<file path="src/rtl/pipe_acc_core.sv">
// Three-stage (Fetch / Decode-Read / Execute) accumulator core with synchronous external memories.
// Optional macro PIPE_ACC_FWD_EN: store-to-load forwarding instead of a one-cycle interlock.
module pipe_acc_core #(
  parameter int unsigned DW = 16,
  parameter int unsigned AW = 12
) (
  input  logic          clk1,
  input  logic          rst_n,
  output logic [AW-1:0] imem_addr,
  input  logic [DW-1:0] imem_rdata,
  output logic [AW-1:0] dmem_raddr,
  input  logic [DW-1:0] dmem_rdata,
  output logic          dmem_we,
  output logic [AW-1:0] dmem_waddr,
  output logic [DW-1:0] dmem_wdata,
  output logic [DW-1:0] acc,
  output logic          carry,
  output logic          halted,
  output logic [31:0]   retired
);

  localparam logic [3:0] OpLdi  = 4'h1;
  localparam logic [3:0] OpLda  = 4'h2;
  localparam logic [3:0] OpSta  = 4'h3;
  localparam logic [3:0] OpAdd  = 4'h4;
  localparam logic [3:0] OpJmp  = 4'h5;
  localparam logic [3:0] OpJz   = 4'h6;
  localparam logic [3:0] OpSub  = 4'h7;
  localparam logic [3:0] OpAnd  = 4'h8;
  localparam logic [3:0] OpOr   = 4'h9;
  localparam logic [3:0] OpXor  = 4'hA;
  localparam logic [3:0] OpAddi = 4'hB;
  localparam logic [3:0] OpHlt  = 4'hF;

  logic [AW-1:0] pc_q;
  logic          d_valid_q;
  logic          d_hold_q;
  logic [DW-1:0] d_hold_instr_q;
  logic          e_valid_q;
  logic [DW-1:0] e_instr_q;
  logic [DW-1:0] acc_q, acc_d;
  logic          carry_q, carry_d;
  logic          halted_q;
  logic [31:0]   retired_q;

  logic [DW-1:0] d_instr;
  logic [3:0]    d_op, e_op;
  logic [AW-1:0] d_a, e_a;
  logic [DW-1:0] e_imm, e_mem;
  logic          d_reads, e_sta, e_taken, e_halt, hazard, stall;
  logic [DW:0]   sum_mem, sum_imm, diff_mem;

  // While stalled the imem has already moved on, so D replays its own copy.
  assign d_instr = d_hold_q ? d_hold_instr_q : imem_rdata;
  assign d_op    = d_instr[DW-1:DW-4];
  assign d_a     = d_instr[AW-1:0];
  assign e_op    = e_instr_q[DW-1:DW-4];
  assign e_a     = e_instr_q[AW-1:0];
  assign e_imm   = {{(DW-AW){1'b0}}, e_a};

  assign d_reads = d_valid_q && (d_op == OpLda || d_op == OpAdd || d_op == OpSub ||
                                 d_op == OpAnd || d_op == OpOr  || d_op == OpXor);
  assign e_sta   = e_valid_q && (e_op == OpSta);
  assign e_taken = e_valid_q && ((e_op == OpJmp) || (e_op == OpJz && acc_q == '0));
  assign e_halt  = e_valid_q && (e_op == OpHlt);
  assign hazard  = d_reads && e_sta && (d_a == e_a);

`ifdef PIPE_ACC_FWD_EN
  logic          e_fwd_q;
  logic [DW-1:0] e_fwd_data_q;
  assign stall = 1'b0;
  assign e_mem = e_fwd_q ? e_fwd_data_q : dmem_rdata;
`else
  assign stall = hazard;
  assign e_mem = dmem_rdata;
`endif

  assign imem_addr  = pc_q;
  assign dmem_raddr = d_valid_q ? d_a : '0;
  assign dmem_we    = e_sta;
  assign dmem_waddr = e_sta ? e_a : '0;
  assign dmem_wdata = e_sta ? acc_q : '0;
  assign acc        = acc_q;
  assign carry      = carry_q;
  assign halted     = halted_q;
  assign retired    = retired_q;

  assign sum_mem  = {1'b0, acc_q} + {1'b0, e_mem};
  assign sum_imm  = {1'b0, acc_q} + {1'b0, e_imm};
  // Top bit of the widened difference is the borrow.
  assign diff_mem = {1'b0, acc_q} - {1'b0, e_mem};

  always_comb begin
    acc_d   = acc_q;
    carry_d = carry_q;
    case (e_op)
      OpLdi:   acc_d = e_imm;
      OpLda:   acc_d = e_mem;
      OpAdd:   {carry_d, acc_d} = sum_mem;
      OpSub:   {carry_d, acc_d} = diff_mem;
      OpAnd:   acc_d = acc_q & e_mem;
      OpOr:    acc_d = acc_q | e_mem;
      OpXor:   acc_d = acc_q ^ e_mem;
      OpAddi:  {carry_d, acc_d} = sum_imm;
      default: ;
    endcase
  end

  always_ff @(posedge clk1 or negedge rst_n) begin
    if (!rst_n) begin
      pc_q           <= '0;
      d_valid_q      <= 1'b0;
      d_hold_q       <= 1'b0;
      d_hold_instr_q <= '0;
      e_valid_q      <= 1'b0;
      e_instr_q      <= '0;
      acc_q          <= '0;
      carry_q        <= 1'b0;
      halted_q       <= 1'b0;
      retired_q      <= '0;
`ifdef PIPE_ACC_FWD_EN
      e_fwd_q        <= 1'b0;
      e_fwd_data_q   <= '0;
`endif
    end else if (!halted_q) begin
      if (e_valid_q) begin
        acc_q     <= acc_d;
        carry_q   <= carry_d;
        retired_q <= retired_q + 32'd1;
      end
      if (e_halt) begin
        halted_q  <= 1'b1;
        d_valid_q <= 1'b0;
        d_hold_q  <= 1'b0;
        e_valid_q <= 1'b0;
      end else if (e_taken) begin
        pc_q      <= e_a;
        d_valid_q <= 1'b0;
        d_hold_q  <= 1'b0;
        e_valid_q <= 1'b0;
      end else if (stall) begin
        d_hold_q       <= 1'b1;
        d_hold_instr_q <= d_instr;
        e_valid_q      <= 1'b0;
      end else begin
        pc_q      <= pc_q + AW'(1);
        d_valid_q <= 1'b1;
        d_hold_q  <= 1'b0;
        e_valid_q <= d_valid_q;
        e_instr_q <= d_instr;
`ifdef PIPE_ACC_FWD_EN
        e_fwd_q      <= hazard;
        e_fwd_data_q <= acc_q;
`endif
      end
    end
  end

endmodule
</file>
<file path="config.mk">
export PLATFORM = asap7
export DESIGN_NAME = pipe_acc_core
export DESIGN_NICKNAME = d
export VERILOG_FILES = /design/src/rtl/pipe_acc_core.sv
export SDC_FILE = /design/constraint.sdc
export NUM_CORES = 1
export LEC_CHECK = 0
export ABC_AREA = 0
export BUFFER_PORTS_ARGS = -buffer_cell BUFx2_ASAP7_75t_R
export CORE_ASPECT_RATIO = 1.4
export CORE_MARGIN = 1
export CORE_UTILIZATION = 59
export CORNER = WC
export DETAILED_ROUTE_END_ITERATION = 7
export GPL_TIMING_DRIVEN = 1
export PLACE_DENSITY = 0.93
export RECOVER_POWER = 100
export SYNTH_ARGS = -nofsm -noshare
export SYNTH_HDL_FRONTEND = slang
export SYNTH_SLANG_ARGS = --single-unit
</file>
<file path="constraint.sdc">
# times in ps, capacitances in fF
create_clock -name clk1 -period 920 [get_ports clk1]
set_input_delay 46 -clock clk1 [delete_from_list [all_inputs] [get_ports clk1]]
set_output_delay 46 -clock clk1 [all_outputs]
set_load 0.5 [all_outputs]
</file>
### Yosys cells after proc, flatten, opt, wreduce, memory -nomap -nowiden

Index checks and enable logic that the tools add are counted.

* add/sub/neg operators: 5
* equality and inequality tests: 21
* multiplexer cells: 19
* bitwise operators: 7
* reduce and logical (&&, ||, !) cells: 23

Operator list (number)
* 16-bit one-hot mux with 8 select lines: 1
* 12-bit two-way mux: 4
* 32-bit by 1-bit adder with 32-bit output (second input constant): 1
* 4-bit equality test (second input constant): 8
* 16-bit two-way mux: 2
* 4-bit by 3-bit equality test with 1-bit output (second input constant): 6
* 16-bit by 12-bit adder with 17-bit output: 1
* 16-bit by 16-bit adder with 17-bit output: 1
* 16-bit by 16-bit subtractor with 17-bit output: 1
* 16-bit bitwise AND: 1
* 16-bit zero test: 1
* 16-bit OR: 1
* 16-bit XOR: 1
* 12-bit by 1-bit adder with 12-bit output (second input constant): 1
* 12-bit equality test: 1
* 4-bit by 2-bit equality test with 1-bit output (second input constant): 3
* 1-bit two-way mux: 11
* 3-bit AND reduction: 3
* 4-bit AND reduction: 2
* 8-bit nonzero test: 1
* 1-bit logical AND: 7
* 1-bit logical OR: 6
* 4-bit by 1-bit equality test with 1-bit output (second input constant): 1
* 1-bit inverter: 4
* other kinds (5): 6

* register bits after elaboration: 97
* output and inout port bits: 103
* word-level logic and storage cells: 85

### Depth between registers and ports, before layout

Gate-level depths: netlist of run 1.

* depth in word-level cells: 13
* gate-level depth with buffers: 14
* mapped depth without buffers: 12

### Worst setup path before layout of run 1

No wires, ideal clock.

* path kind: reg-to-reg
* start point: register acc_q[1], in the netlist acc[1]
* end point: register acc_q[15], in the netlist acc[15]
* setup time: 11.2 ps
* arrival time: 765.0 ps
* required time: 908.8 ps
* path slack: 143.9 ps
* cell stages (with the launch flop): 14
* path buffers: 1
* cells stage by stage: DFFASRHQNx1 INVx1 FAx1 MAJx2 MAJx2 OA21x2 OA31x2 OA21x2 OR4x1 XNOR2x2 AO221x1 OR3x1 OA211x2 BUFx2

* longest elaborated chain between the ends: 2
* elaborated cells on any way between the ends: 4

Ends and longest elaborated chain
* from (decl): line 41 `logic [DW-1:0] acc_q, acc_d;`
* from (signal assigned): line 117 `acc_q <= '0;`
* from (signal assigned): line 127 `acc_q <= acc_d;`
* 16-bit by 12-bit adder with 17-bit output, or another cell as far along: line 89 `assign sum_imm = {1'b0, acc_q} + {1'b0, e_imm};`
* 16-bit one-hot mux with 8 select lines (*): line 96 `case (e_op)`

Every way passes the cells marked *; elsewhere a longest branch is shown, timed or not.
A chain may end at the register's enable or synchronous reset.

### Worst setup path in the final report of run 1

* start point: register d_hold_q
* end point: register d_hold_instr_q[2]

* longest elaborated chain between the ends: 11
* elaborated cells on any way between the ends: 17

Ends and longest elaborated chain
* from (decl): line 37 `logic d_hold_q;`
* from (signal assigned): line 113 `d_hold_q <= 1'b0;`
* from (signal assigned): line 134 `d_hold_q <= 1'b0;`
* from (signal assigned): line 139 `d_hold_q <= 1'b0;`
* 16-bit two-way mux (*): line 54 `assign d_instr = d_hold_q ? d_hold_instr_q : imem_rdata;`
* 4-bit by 2-bit equality test with 1-bit output / 4-bit by 3-bit equality test with 1-bit output (equally long branches): line 61 `assign d_reads = d_valid_q && (d_op == OpLda || d_op == OpAdd || d_op == OpSub ||`
* 1-bit logical OR (3 in a row): line 61
* 1-bit logical OR (2 in a row): line 62 `d_op == OpAnd || d_op == OpOr || d_op == OpXor);`
* 1-bit logical AND: line 61
* 1-bit logical AND (2 in a row): line 66 `assign hazard = d_reads && e_sta && (d_a == e_a);`
* 4-bit AND reduction (no source line)
* to (signal assigned): line 143 `d_hold_instr_q <= d_instr;`
* to (decl): line 38 `logic [DW-1:0] d_hold_instr_q;`

Marks and branches as above.

==> impl_metrics.sql, run 1 <==
INSERT INTO impl_metrics (metric_group, metric, value, unit) VALUES
('logic_synthesis', 'synth_top_cells_by_area', 'DFFASRHQNx1_ASAP7_75t_R 28%, XNOR2x2_ASAP7_75t_R 8.8%, OA21x2_ASAP7_75t_R 6.0%, MAJx2_ASAP7_75t_R 5.5%, BUFx2_ASAP7_75t_R 4.7%', ''),
('cts', 'tritoncts.num_buffers', '9', ''),
('timing', 'setup_repair_after_global_routing_missed_its_margin', 'no', ''),
('run_status', 'failed_checks', 'slew limit', ''),
('pwr', 'p_comb_share', '23.4', '%'),
('timing', 'final.setup.tns', '0', 'ps'),
('cts', 'clock_tree.buffer_depth', '2', ''),
('cts', 'clock_tree.htree_level_count', '3', ''),
('cts', 'cts_tree', 'built', ''),
('routing', 'wl_per_cell', '2.27', 'µm'),
('cts', 'clk_latency', '101', 'ps'),
('place', 'io_buffer_count', '136', ''),
('place', 'dpl_worst_slack', '116', 'ps'),
('place', 'dp_hpwl', '2.28', 'mm'),
('run_status', 'outcome', 'finished, violations left', ''),
('place', 'final_replace_weighted_congestion', '0.597', ''),
('pwr', 'switching_share', '34.8', '%'),
('pwr', 'clock_power_share', '33.8', '%'),
('layout', 'register_area', '36.8', 'µm²'),
('die', 'floorplan.die_area', '283', 'µm²'),
('routing', 'm4_length', '377', 'µm'),
('cts', 'cts_setup_buffers', '0', ''),
('worst_hold_path', 'timing.hold.worst.class', 'in -> reg', ''),
('logic_synthesis', 'post_synth_inst_count', '1019', ''),
('logic_synthesis', 'yosysSeqAreaShare', '28.4', '%'),
('job', 'cap_violations', '0', ''),
('timing', 'number_of_max_slew_violations_in_the_final_report', '64', ''),
('routing', 'detail_route.first_pass.iterations', '4', ''),
('logic_synthesis', 'netlist_area', '129', 'µm²'),
('die', 'placementRows', '64', ''),
('global_route', 'grt_first_pass_wirelength', '4.69', 'mm'),
('die', 'number_of_top_level_pins', '137', ''),
('layout', 'nNetsFinal', '1249', ''),
('worst_setup_path', 'crit_cells', '11', ''),
('worst_hold_path', 'timing.hold.worst_path_depth', '3', ''),
('timing', 'setup_viol', '0', ''),
('worst_setup_path', 'timing.critical_path.to_type', 'flop', ''),
('routing', 'drt_wl_total', '3.05', 'mm'),
('routing', 'm2Wirelength', '885', 'µm'),
('timing', 'post-route-worst-setup-slack', '55.5', 'ps'),
('routing', 'detail_route.iter0.violations', '321', ''),
('pwr', 'cellLeakagePower', '1.82', 'µW'),
('logic_synthesis', 'dominantRegCellSynth', 'DFFASRHQNx1_ASAP7_75t_R', ''),
('layout', 'antenna-diode-count', '0', ''),
('global_route', 'globalRouteOverflowTotal', '0', ''),
('worst_setup_path', 'top_fanout_value_on_the_critical_path', '36', ''),
('layout', 'layout-drive-gt1-share', '42.8', '%'),
('pwr', 'p_per_cell_area', '1090', 'nW/µm²'),
('timing', 'timing.slew.headroom', '-40.1', '%'),
('timing', 'clock-skew-final', '8.76', 'ps'),
('logic_synthesis', 'synth_top_area_share', '28.4', '%'),
('worst_setup_path', 'critical-path-max-stage-delay', '108', 'ps'),
('worst_setup_path', 'worst_setup_start_kind', 'flop', ''),
('timing', 'hold_viol', '0', ''),
('timing', 'fin_crit_sh', '94.0', '%'),
('pwr', 'power.sequential.fraction', '42.8', '%'),
('routing', 'via_per_inst', '7.74', ''),
('timing', 'whs', '5.75', 'ps'),
('global_route', 'grt_pass1_vias', '9261', ''),
('logic_synthesis', 'netlist-cell-type-count', '36', ''),
('logic_synthesis', 'yosys.area.top_type', 'DFFASRHQNx1_ASAP7_75t_R', ''),
('cts', 'clkSlewWorstSetupHoldPaths', '44', 'ps'),
('timing', 'worst_pin_slew', '448', 'ps'),
('die', 'core_region_area', '216', 'µm²'),
('place', 'post_dp_cell_area', '142', 'µm²'),
('worst_setup_path', 'cp_slowest_cell', 'OR2x2_ASAP7_75t_R', ''),
('worst_setup_path', 'critical_path.n_buffers_inverters', '1', ''),
('logic_synthesis', 'mean_cell_area_of_the_mapped_netlist', '0.127', 'µm²'),
('logic_synthesis', 'synthArstFlopShare', '100', '%'),
('timing', 'final.min_clock_period', '865', 'ps'),
('layout', 'post_route_standard_cell_area_excluding_fillers', '145', 'µm²');
## layer usage
metal | track usage [%] | share of wire, %
M7 | 0 | 0
M6 | 0 | 0
M5 | 4.32 | 4.9
M4 | 3.52 | 12
M3 | 28.3 | 54
M2 | 25.5 | 29
## cell usage after synthesis, types with 24 or more instances
cell type	count
NOR2x1_ASAP7_75t_R	65
BUFx2_ASAP7_75t_R	84
AND3x1_ASAP7_75t_R	32
XNOR2x2_ASAP7_75t_R	71
AO21x1_ASAP7_75t_R	63
AND2x2_ASAP7_75t_R	32
OA21x2_ASAP7_75t_R	76
MAJx2_ASAP7_75t_R	54
NAND2x1_ASAP7_75t_R	65
OR3x1_ASAP7_75t_R	38
XOR2x2_ASAP7_75t_R	29
OA211x2_ASAP7_75t_R	24
OR2x2_ASAP7_75t_R	33
OAI21x1_ASAP7_75t_R	25
INVx1_ASAP7_75t_R	98
DFFASRHQNx1_ASAP7_75t_R	97
## worst reg2reg max path: stages (launching register included)
cell and delay (ps):
DFFASRHQNx1_ASAP7_75t_R 94, BUFx2_ASAP7_75t_R 106, NAND2x1_ASAP7_75t_R 57, OA21x2_ASAP7_75t_R 48, XNOR2x2_ASAP7_75t_R 57, OR4x1_ASAP7_75t_R 57, OR5x1_ASAP7_75t_R 73, OR3x1_ASAP7_75t_R 58
OR3x1_ASAP7_75t_R 98, OR2x2_ASAP7_75t_R 109, NAND2x1_ASAP7_75t_R 42, OA21x2_ASAP7_75t_R 40
## cell families (layout without fill, tap and decap cells)
| group | after synthesis | after routing | share of synthesized area [%] |
|---|---|---|---|
| buffers and inverters | 185 | 286 | 8.25 |
| AOI/OAI and AO/OA | 276 | 276 | 24.0 |
| and+or+nand+nor | 303 | 303 | 21.0 |
| xor gates and xnor gates | 100 | 100 | 12.4 |
| DFF | 97 | 97 | 28.4 |
| other | 1 | 97 | 0.0338 |
| adders and majority gates | 57 | 57 | 5.95 |
## layout make-up
| class | instances | share of cell area (%) |
|---|---|---|
| well taps | 128 | 2.57 |
| inverters | 98 | 2.95 |
| clock buffers | 10 | 0.682 |
| repair buffers | 173 | 8.68 |
| flip-flops and latches | 97 | 25.3 |
| clock inverters | 5 | 0.482 |
| tie cells | 97 | 2.92 |
| multi-input cells | 736 | 56.4 |
## placed cells by master (no fill, tap or decap), drive strengths merged, types with 22 or more instances in the layout
| cell | Yosys | final |
|---|---|---|
| OAI21 | 25 | 25 |
| AO21 | 63 | 63 |
| TIEHI | 1 | 97 |
| NOR2 | 65 | 65 |
| INV | 98 | 102 |
| BUF | 87 | 183 |
| AND2 | 32 | 32 |
| AND3 | 32 | 32 |
| NAND2 | 65 | 65 |
| DFFASRHQN | 97 | 97 |
| XNOR2 | 71 | 71 |
| OA211 | 24 | 24 |
| OR3 | 38 | 38 |
| AOI21 | 22 | 22 |
| XOR2 | 29 | 29 |
| OA21 | 76 | 76 |
| MAJ | 54 | 54 |
| OR2 | 33 | 33 |
## final timing paths
path / slack [ps] / end / from
max: 55 / d_hold_instr_q[2] / d_hold_q
min in group asynchronous: 53 / retired[15] / rst_n
max in group asynchronous: 576 / acc[13] / rst_n
min reg2reg: 89 / imem_addr[2] / imem_addr[2]
max reg2reg: 55 / d_hold_instr_q[2] / d_hold_q
min: 6 / d_hold_instr_q[1] / imem_rdata[1]
## power by group through the flow
stage | Clock [µW] | Sequential (µW) | Combinational (µW)
global placement | 0 | 70.0 | 34.8
floorplan | 0 | 69.0 | 30.0
detailed placement | 0 | 70.0 | 35.2
CTS | 53.0 | 67.7 | 36.1
global route | 56.1 | 67.9 | 38.4
finish | 53.4 | 67.8 | 37.0
## sequential cells by signal, indices dropped and copies added (netlist names)
register / cells
e_instr_q: 16
retired: 32
acc: 16
halted: 1
d_hold_instr_q: 16
e_valid_q: 1
d_valid_q: 1
d_hold_q: 1
imem_addr: 12
carry: 1
## metrics by stage
step / instances / utilization (%)
global route: 1344 / 67.4
detailed placement: 1307 / 65.9
global placement: 1307 / 65.9
CTS: 1336 / 67.1
finish: 1344 / 67.4
floorplan: 1115 / -
## repair_timing
action	in CTS	in global routing
resized for setup	0	0
hold buffers	14	8
endpoints found under the hold margin	73	8
setup endpoints to repair	0	0
Note: power is estimated with default switching activity, not from simulation.
==> run 2, diff against run 1 <==
--- a/config.mk
+++ b/config.mk
@@ -15,2 +15,3 @@
 export GPL_TIMING_DRIVEN = 1
+export HOLD_SLACK_MARGIN = 8.0
 export PLACE_DENSITY = 0.93
==> constraint.sdc (replaced) <==
# times in ps, capacitances in fF
create_clock -name clk1 -period 920 [get_ports clk1]
set_input_delay 92 -clock clk1 [delete_from_list [all_inputs] [get_ports clk1]]
set_output_delay 92 -clock clk1 [all_outputs]
set_load 0.5 [all_outputs]
==> run 2 against run 1 <==
Effect of this change:
- the flow still finishes with violations (slew limit)
- clock skew is essentially flat
- register-to-register slack gained 8 ps
- design area shrank 1.1%
- wire length shrank 1.8%
- clock-buffer cell count is the same
- sequential share of layout area grew 0.28 points
- die area is the same
- non-clock buffer count shrank 22
- critical path type unchanged
==> impl_metrics.sql, run 2 (same netlist as run 1, synthesis figures left out) <==
INSERT INTO impl_metrics (metric_group, metric, value, unit) VALUES
('run_status', 'outcome', 'finished, violations left', ''),
('run_status', 'failed_checks', 'slew limit', ''),
('worst_setup_path', 'arrival_time_reported_for_the_critical_path_endpoint', '929', 'ps'),
('die', 'placementRows', '64', ''),
('timing', 'fin_crit_sh', '93.1', '%'),
('worst_hold_path', 'timing.hold.worst.class', 'in -> reg', ''),
('layout', 'largest_register_ffs', '32', ''),
('die', 'number_of_top_level_pins', '137', ''),
('job', 'cap_violations', '0', ''),
('cts', 'cts_tree', 'built', ''),
('timing', 'final.min_clock_period', '856', 'ps'),
('cts', 'clock_tree.htree_level_count', '3', ''),
('routing', 'via_per_inst', '7.80', ''),
('layout', 'multi_input_comb_area', '81.9', 'µm²'),
('cts', 'tritoncts_num_sinks', '97', ''),
('worst_setup_path', 'crit_required', '992', 'ps'),
('timing', 'clock-skew-final', '8.78', 'ps'),
('timing', 'setup_viol', '0', ''),
('layout', 'layout-drive-gt1-share', '41.7', '%'),
('worst_setup_path', 'timing.critical_path.from', 'd_hold_q', ''),
('layout', 'nNetsFinal', '1227', ''),
('layout', 'antenna-diode-count', '0', ''),
('cts', 'cts_resized', '0', ''),
('die', 'die_y', '19.5', 'µm'),
('place', 'dpl_worst_slack', '116', 'ps'),
('routing', 'remaining_drc_errors', '0', ''),
('timing', 'hold_viol', '0', ''),
('global_route', 'grt.total_usage', '12.6', '%'),
('layout', 'instances_no_fill', '1322', ''),
('layout', 'post_route_standard_cell_area_excluding_fillers', '144', 'µm²'),
('die', 'die_width', '14.5', 'µm'),
('cts', 'clk_latency', '100', 'ps'),
('place', 'dp_hpwl', '2.28', 'mm'),
('place', 'post_dp_cell_area', '142', 'µm²'),
('global_route', 'grt_first_pass_wirelength', '4.65', 'mm'),
('global_route', 'grt_pass1_vias', '9233', ''),
('global_route', 'globalRouteOverflowTotal', '0', ''),
('routing', 'detail_route.iter0.violations', '333', ''),
('routing', 'drt_wl_total', '3.00', 'mm'),
('timing', 'worst_pin_slew', '448', 'ps'),
('worst_setup_path', 'timing.critical_path.to_type', 'flop', ''),
('global_route', 'grt_max_degree', '64', ''),
('routing', 'route.vias.total', '10300', ''),
('routing', 'detail_route.first_pass.iterations', '4', ''),
('worst_setup_path', 'critical_path.reg2reg.startpoint', 'd_hold_q', ''),
('die', 'core_region_area', '216', 'µm²'),
('worst_setup_path', 'setup_crit_end', 'd_hold_instr_q[3]', ''),
('cts', 'clock_tree.buffer_depth', '2', ''),
('place', 'io_buffer_count', '136', ''),
('pwr', 'cellLeakagePower', '1.80', 'µW'),
('pwr', 'p_per_cell_area', '1090', 'nW/µm²'),
('worst_setup_path', 'worst_setup_start_kind', 'flop', ''),
('cts', 'clock_tree_root_driver_cell', 'BUFx4_ASAP7_75t_R', ''),
('worst_setup_path', 'r2r_setup_slack', '64', 'ps'),
('layout', 'layout.cells.most_common', 'BUFx2_ASAP7_75t_R', ''),
('place', 'dpl.cell_count', '1307', ''),
('routing', 'm2Wirelength', '870', 'µm'),
('routing', 'ant_nets', '0', ''),
('layout', 'register_area', '36.8', 'µm²'),
('layout', 'nFillCells', '1076', ''),
('layout', 'mostFrequentLayoutCells', '152 x BUFx2_ASAP7_75t_R, 98 x INVx1_ASAP7_75t_R, 97 x DFFASRHQNx1_ASAP7_75t_R, 97 x TIEHIx1_ASAP7_75t_R, 76 x OA21x2_ASAP7_75t_R', ''),
('worst_setup_path', 'timing.setup.critical_path_class', 'reg -> reg', ''),
('routing', 'routed.top_layer', 'M5', ''),
('worst_setup_path', 'top_fanout_value_on_the_critical_path', '36', ''),
('layout', 'area_growth', '11.0', '%'),
('routing', 'wl_per_cell', '2.27', 'µm'),
('timing', 'fmax', '1170', 'MHz'),
('pwr', 'peak_supply_drop', '0.000551', 'V'),
('timing', 'number_of_max_slew_violations_in_the_final_report', '64', ''),
('cts', 'tritoncts.num_buffers', '9', ''),
('worst_setup_path', 'r2r_end', 'd_hold_instr_q[3]', ''),
('timing', 'final.setup.tns', '0', 'ps'),
('routing', 'm4_length', '385', 'µm'),
('cts', 'clkSlewWorstSetupHoldPaths', '47', 'ps'),
('place', 'final_replace_weighted_congestion', '0.597', ''),
('timing', 'post-route-worst-setup-slack', '63.7', 'ps'),
('cts', 'holdBufCountCts', '0', ''),
('die', 'floorplan.die_area', '283', 'µm²'),
('timing', 'timing.slew.headroom', '-40.0', '%'),
('die', 'start_util', '60.0', '%'),
('cts', 'cts_setup_buffers', '0', ''),
('timing', 'setup_repair_after_global_routing_missed_its_margin', 'no', ''),
('worst_setup_path', 'worst-r2r-cell-count', '11', ''),
('routing', 'route.m3.wl', '1.58', 'mm');
==> run 2: cell types whose count changed in the layout (fill, tap and decap cells not counted), sizes merged <==
cell	change
BUF	-22
==> run 2: layout make-up <==
class,count,area share [%]
Clock inverter,5,0.487
Tie cell,97,2.95
Timing Repair Buffer,151,7.66
Sequential cell,97,25.6
Inverter,98,2.98
Clock buffer,10,0.690
Multi-Input combinational cell,736,57.0
Tap cell,128,2.60
==> run 2: routing by layer <==
layer,vias up,track usage [%]
M5,0,4.32
M7,-,0
M3,889,27.9
M1,3732,-
M6,0,0
M4,150,3.58
M2,5543,25.3
==> run 2: worst max-delay path: stages (launching register included) <==
cell and delay, ps:
DFFASRHQNx1_ASAP7_75t_R 94, BUFx2_ASAP7_75t_R 103, NAND2x1_ASAP7_75t_R 50, OA21x2_ASAP7_75t_R 48
XNOR2x2_ASAP7_75t_R 57, OR4x1_ASAP7_75t_R 57, OR5x1_ASAP7_75t_R 73, OR3x1_ASAP7_75t_R 58
OR3x1_ASAP7_75t_R 97, OR2x2_ASAP7_75t_R 106, NAND2x1_ASAP7_75t_R 34, OA21x2_ASAP7_75t_R 36
==> run 2: power breakdown <==
| part | internal (µW) | leakage, µW | switching, µW |
|---|---|---|---|
| Combinational | 16.6 | 1.55 | 17.6 |
| Clock | 17.5 | 0.0241 | 35.7 |
| Sequential | 66.4 | 0.229 | 1.17 |
| Total | 101 | 1.80 | 54.5 |
==> run 2: how the worst min path moves through the flow <==
stage | startpoint | cells past startpoint | endpoint
after floorplan | rst_n | 0 | acc[0]
after global placement | imem_addr[10] | 1 | imem_addr[10]
after detailed placement | imem_addr[10] | 1 | imem_addr[10]
after CTS | imem_rdata[9] | 2 | d_hold_instr_q[9]
after global routing | imem_rdata[5] | 2 | d_hold_instr_q[5]
final | imem_rdata[4] | 2 | d_hold_instr_q[4]
==> run 2: per-stage QoR <==
step	utilization, %	total power [µW]	hold WS, ps
3_5_place_dp	65.9	105	88.3
2_1_floorplan	-	99.0	63.8
3_3_place_gp	65.9	105	86.8
6_report	66.7	157	21.0
4_1_cts	66.7	156	19.9
5_1_grt	66.7	161	14.3
==> run 3, diff against run 2 <==
Settings changed: CORE_MARGIN 1 to 1.5.
Clock period 920 ps to 950 ps, I/O delays scaled along.
==> run 3 against run 2 <==
Effect of this change:
- critical endpoint is now d_hold_instr_q[8]
- cell count about the same
- non-clock buffer count stayed put
- core utilization up 0.11 points
- clock-buffer cell count is 3 higher
- design area increased by 0.16%
- power up 1.2%
- the run still ends with slew limit unresolved
==> impl_metrics.sql, run 3 (same netlist as run 1, synthesis figures left out) <==
INSERT INTO impl_metrics (metric_group, metric, value, unit) VALUES
('run_status', 'outcome', 'finished, violations left', ''),
('run_status', 'failed_checks', 'slew limit', ''),
('timing', 'setup_repair_after_global_routing_missed_its_margin', 'no', ''),
('routing', 'route.vias.total', '10400', ''),
('worst_setup_path', 'critical_path.reg2reg.startpoint', 'd_hold_q', ''),
('global_route', 'groute.layer.m2.usage', '23.1', '%'),
('cts', 'clock_tree.htree_level_count', '3', ''),
('cts', 'tritoncts.num_buffers', '9', ''),
('timing', 'fmax', '1180', 'MHz'),
('worst_hold_path', 'worst_hold_startpoint', 'imem_rdata[15]', ''),
('cts', 'clock_tree_root_driver_cell', 'BUFx4_ASAP7_75t_R', ''),
('die', 'die_width', '15.5', 'µm'),
('cts', 'cts_tree', 'built', ''),
('global_route', 'grt_pass1_vias', '9041', ''),
('layout', 'nFillCells', '1099', ''),
('die', 'floorplan.die_area', '318', 'µm²'),
('global_route', 'use_m3', '25.1', '%'),
('timing', 'clock-skew-final', '9.90', 'ps'),
('worst_setup_path', 'setup_crit_end', 'd_hold_instr_q[8]', ''),
('routing', 'remaining_drc_errors', '0', ''),
('routing', 'detail_route.iter0.violations', '320', ''),
('worst_setup_path', 'timing.setup.critical_path_class', 'reg -> reg', ''),
('layout', 'area_growth', '11.2', '%'),
('routing', 'ant_nets', '0', ''),
('global_route', 'grt_max_degree', '64', ''),
('worst_setup_path', 'arrival_time_reported_for_the_critical_path_endpoint', '920', 'ps'),
('place', 'dpl.cell_count', '1307', ''),
('cts', 'cts_setup_buffers', '0', ''),
('worst_setup_path', 'crit_required', '1024', 'ps'),
('timing', 'worst_pin_slew', '455', 'ps'),
('routing', 'via_per_inst', '7.85', ''),
('worst_setup_path', 'worst_setup_start_kind', 'flop', ''),
('worst_setup_path', 'top_fanout_value_on_the_critical_path', '32', ''),
('timing', 'whs', '24.8', 'ps'),
('timing', 'timing.slew.headroom', '-42.1', '%'),
('layout', 'antenna-diode-count', '0', ''),
('cts', 'clkSlewWorstSetupHoldPaths', '42', 'ps'),
('cts', 'clk_latency', '103', 'ps'),
('place', 'final_replace_weighted_congestion', '0.591', ''),
('layout', 'largest_register_ffs', '32', ''),
('die', 'placementRows', '64', ''),
('worst_setup_path', 'r2r_setup_slack', '104', 'ps'),
('cts', 'tritoncts_num_sinks', '97', ''),
('worst_hold_path', 'timing.hold.worst.class', 'in -> reg', ''),
('die', 'die_y', '20.5', 'µm'),
('worst_setup_path', 'worst-r2r-cell-count', '11', ''),
('place', 'post_dp_cell_area', '142', 'µm²'),
('routing', 'drt_wl_total', '3.07', 'mm'),
('layout', 'post_route_standard_cell_area_excluding_fillers', '144', 'µm²'),
('timing', 'setup_viol', '0', ''),
('timing', 'fin_crit_sh', '89.1', '%'),
('routing', 'wl_per_cell', '2.32', 'µm'),
('cts', 'cts_resized', '0', ''),
('global_route', 'gr-max-usage-layer', 'M3', ''),
('timing', 'number_of_max_slew_violations_in_the_final_report', '64', ''),
('pwr', 'cellLeakagePower', '1.81', 'µW'),
('worst_setup_path', 'timing.critical_path.to_type', 'flop', ''),
('layout', 'layout-drive-gt1-share', '41.8', '%'),
('global_route', 'globalRouteOverflowTotal', '0', ''),
('pwr', 'p_per_cell_area', '1100', 'nW/µm²'),
('worst_setup_path', 'timing.critical_path.from', 'd_hold_q', ''),
('die', 'start_util', '60.0', '%'),
('global_route', 'globalRoutem4Util', '3.52', '%'),
('die', 'core_region_area', '216', 'µm²'),
('global_route', 'grt.total_usage', '11.3', '%'),
('place', 'dp_hpwl', '2.32', 'mm'),
('cts', 'clock_tree.buffer_depth', '2', ''),
('place', 'io_buffer_count', '136', ''),
('pwr', 'peak_supply_drop', '0.000539', 'V'),
('job', 'cap_violations', '0', ''),
('routing', 'detail_route.first_pass.iterations', '4', ''),
('timing', 'final.setup.tns', '0', 'ps'),
('layout', 'mostFrequentLayoutCells', '150 x BUFx2_ASAP7_75t_R, 98 x INVx1_ASAP7_75t_R, 97 x DFFASRHQNx1_ASAP7_75t_R, 97 x TIEHIx1_ASAP7_75t_R, 76 x OA21x2_ASAP7_75t_R', ''),
('timing', 'hold_viol', '0', ''),
('layout', 'nNetsFinal', '1227', ''),
('timing', 'final.min_clock_period', '846', 'ps'),
('die', 'number_of_top_level_pins', '137', ''),
('layout', 'instances_no_fill', '1323', ''),
('worst_setup_path', 'r2r_end', 'd_hold_instr_q[8]', ''),
('cts', 'holdBufCountCts', '0', ''),
('layout', 'layout.cells.most_common', 'BUFx2_ASAP7_75t_R', ''),
('global_route', 'grt_first_pass_wirelength', '4.72', 'mm');
-- run 3: layout make-up --
class / count / area [µm²] / area share, %
Multi-Input combinational cell: 736 / 81.9 / 56.9
Clock buffer: 13 / 1.62 / 1.12
Tie cell: 97 / 4.24 / 2.95
Clock inverter: 3 / 0.262 / 0.182
Tap cell: 128 / 3.73 / 2.59
Inverter: 98 / 4.29 / 2.98
Timing Repair Buffer: 151 / 11.1 / 7.68
Sequential cell: 97 / 36.8 / 25.6
-- run 3: routing by layer --
layer | part of all wire [%] | wire [µm]
M2 | 30 | 925
M3 | 54 | 1650
M4 | 13 | 392
M5 | 3.4 | 106
M6 | 0 | 0
M7 | 0 | 0
-- run 3: worst max-delay path: stages (launching register included) --
cell and delay (ps):
DFFASRHQNx1_ASAP7_75t_R 123, BUFx5_ASAP7_75t_R 80, NAND2x1_ASAP7_75t_R 38, OA21x2_ASAP7_75t_R 45
XNOR2x2_ASAP7_75t_R 55, OR4x1_ASAP7_75t_R 57, OR5x1_ASAP7_75t_R 72, OR3x1_ASAP7_75t_R 57
OR3x1_ASAP7_75t_R 101, OR2x2_ASAP7_75t_R 107, NAND2x1_ASAP7_75t_R 34, OA21x2_ASAP7_75t_R 36
-- run 3: worst min path at each step --
| stage | cells past startpoint | to |
|---|---|---|
| after global routing | 2 | d_hold_instr_q[11] |
| after CTS | 2 | d_hold_instr_q[15] |
| final | 2 | d_hold_instr_q[15] |
| after floorplan | 0 | acc[0] |
| after detailed placement | 1 | imem_addr[10] |
| after global placement | 1 | imem_addr[10] |
-- run 3: where the power goes --
part / total [µW] / switching [µW] / leakage (µW) / internal, µW
clock network: 58.3 / 32.5 / 0.0323 / 25.8
registers: 65.8 / 1.16 / 0.229 / 64.4
logic: 34.6 / 16.9 / 1.55 / 16.1
-- run 3: metrics by stage --
stage | worst slack [ps] | utilization (%) | total power, µW
final | 104 | 66.8 | 159
after global routing | 90.6 | 66.8 | 163
after CTS | 115 | 66.8 | 158
after detailed placement | 129 | 65.9 | 102
after global placement | 139 | 65.9 | 102
after floorplan | 174 | - | 96.0
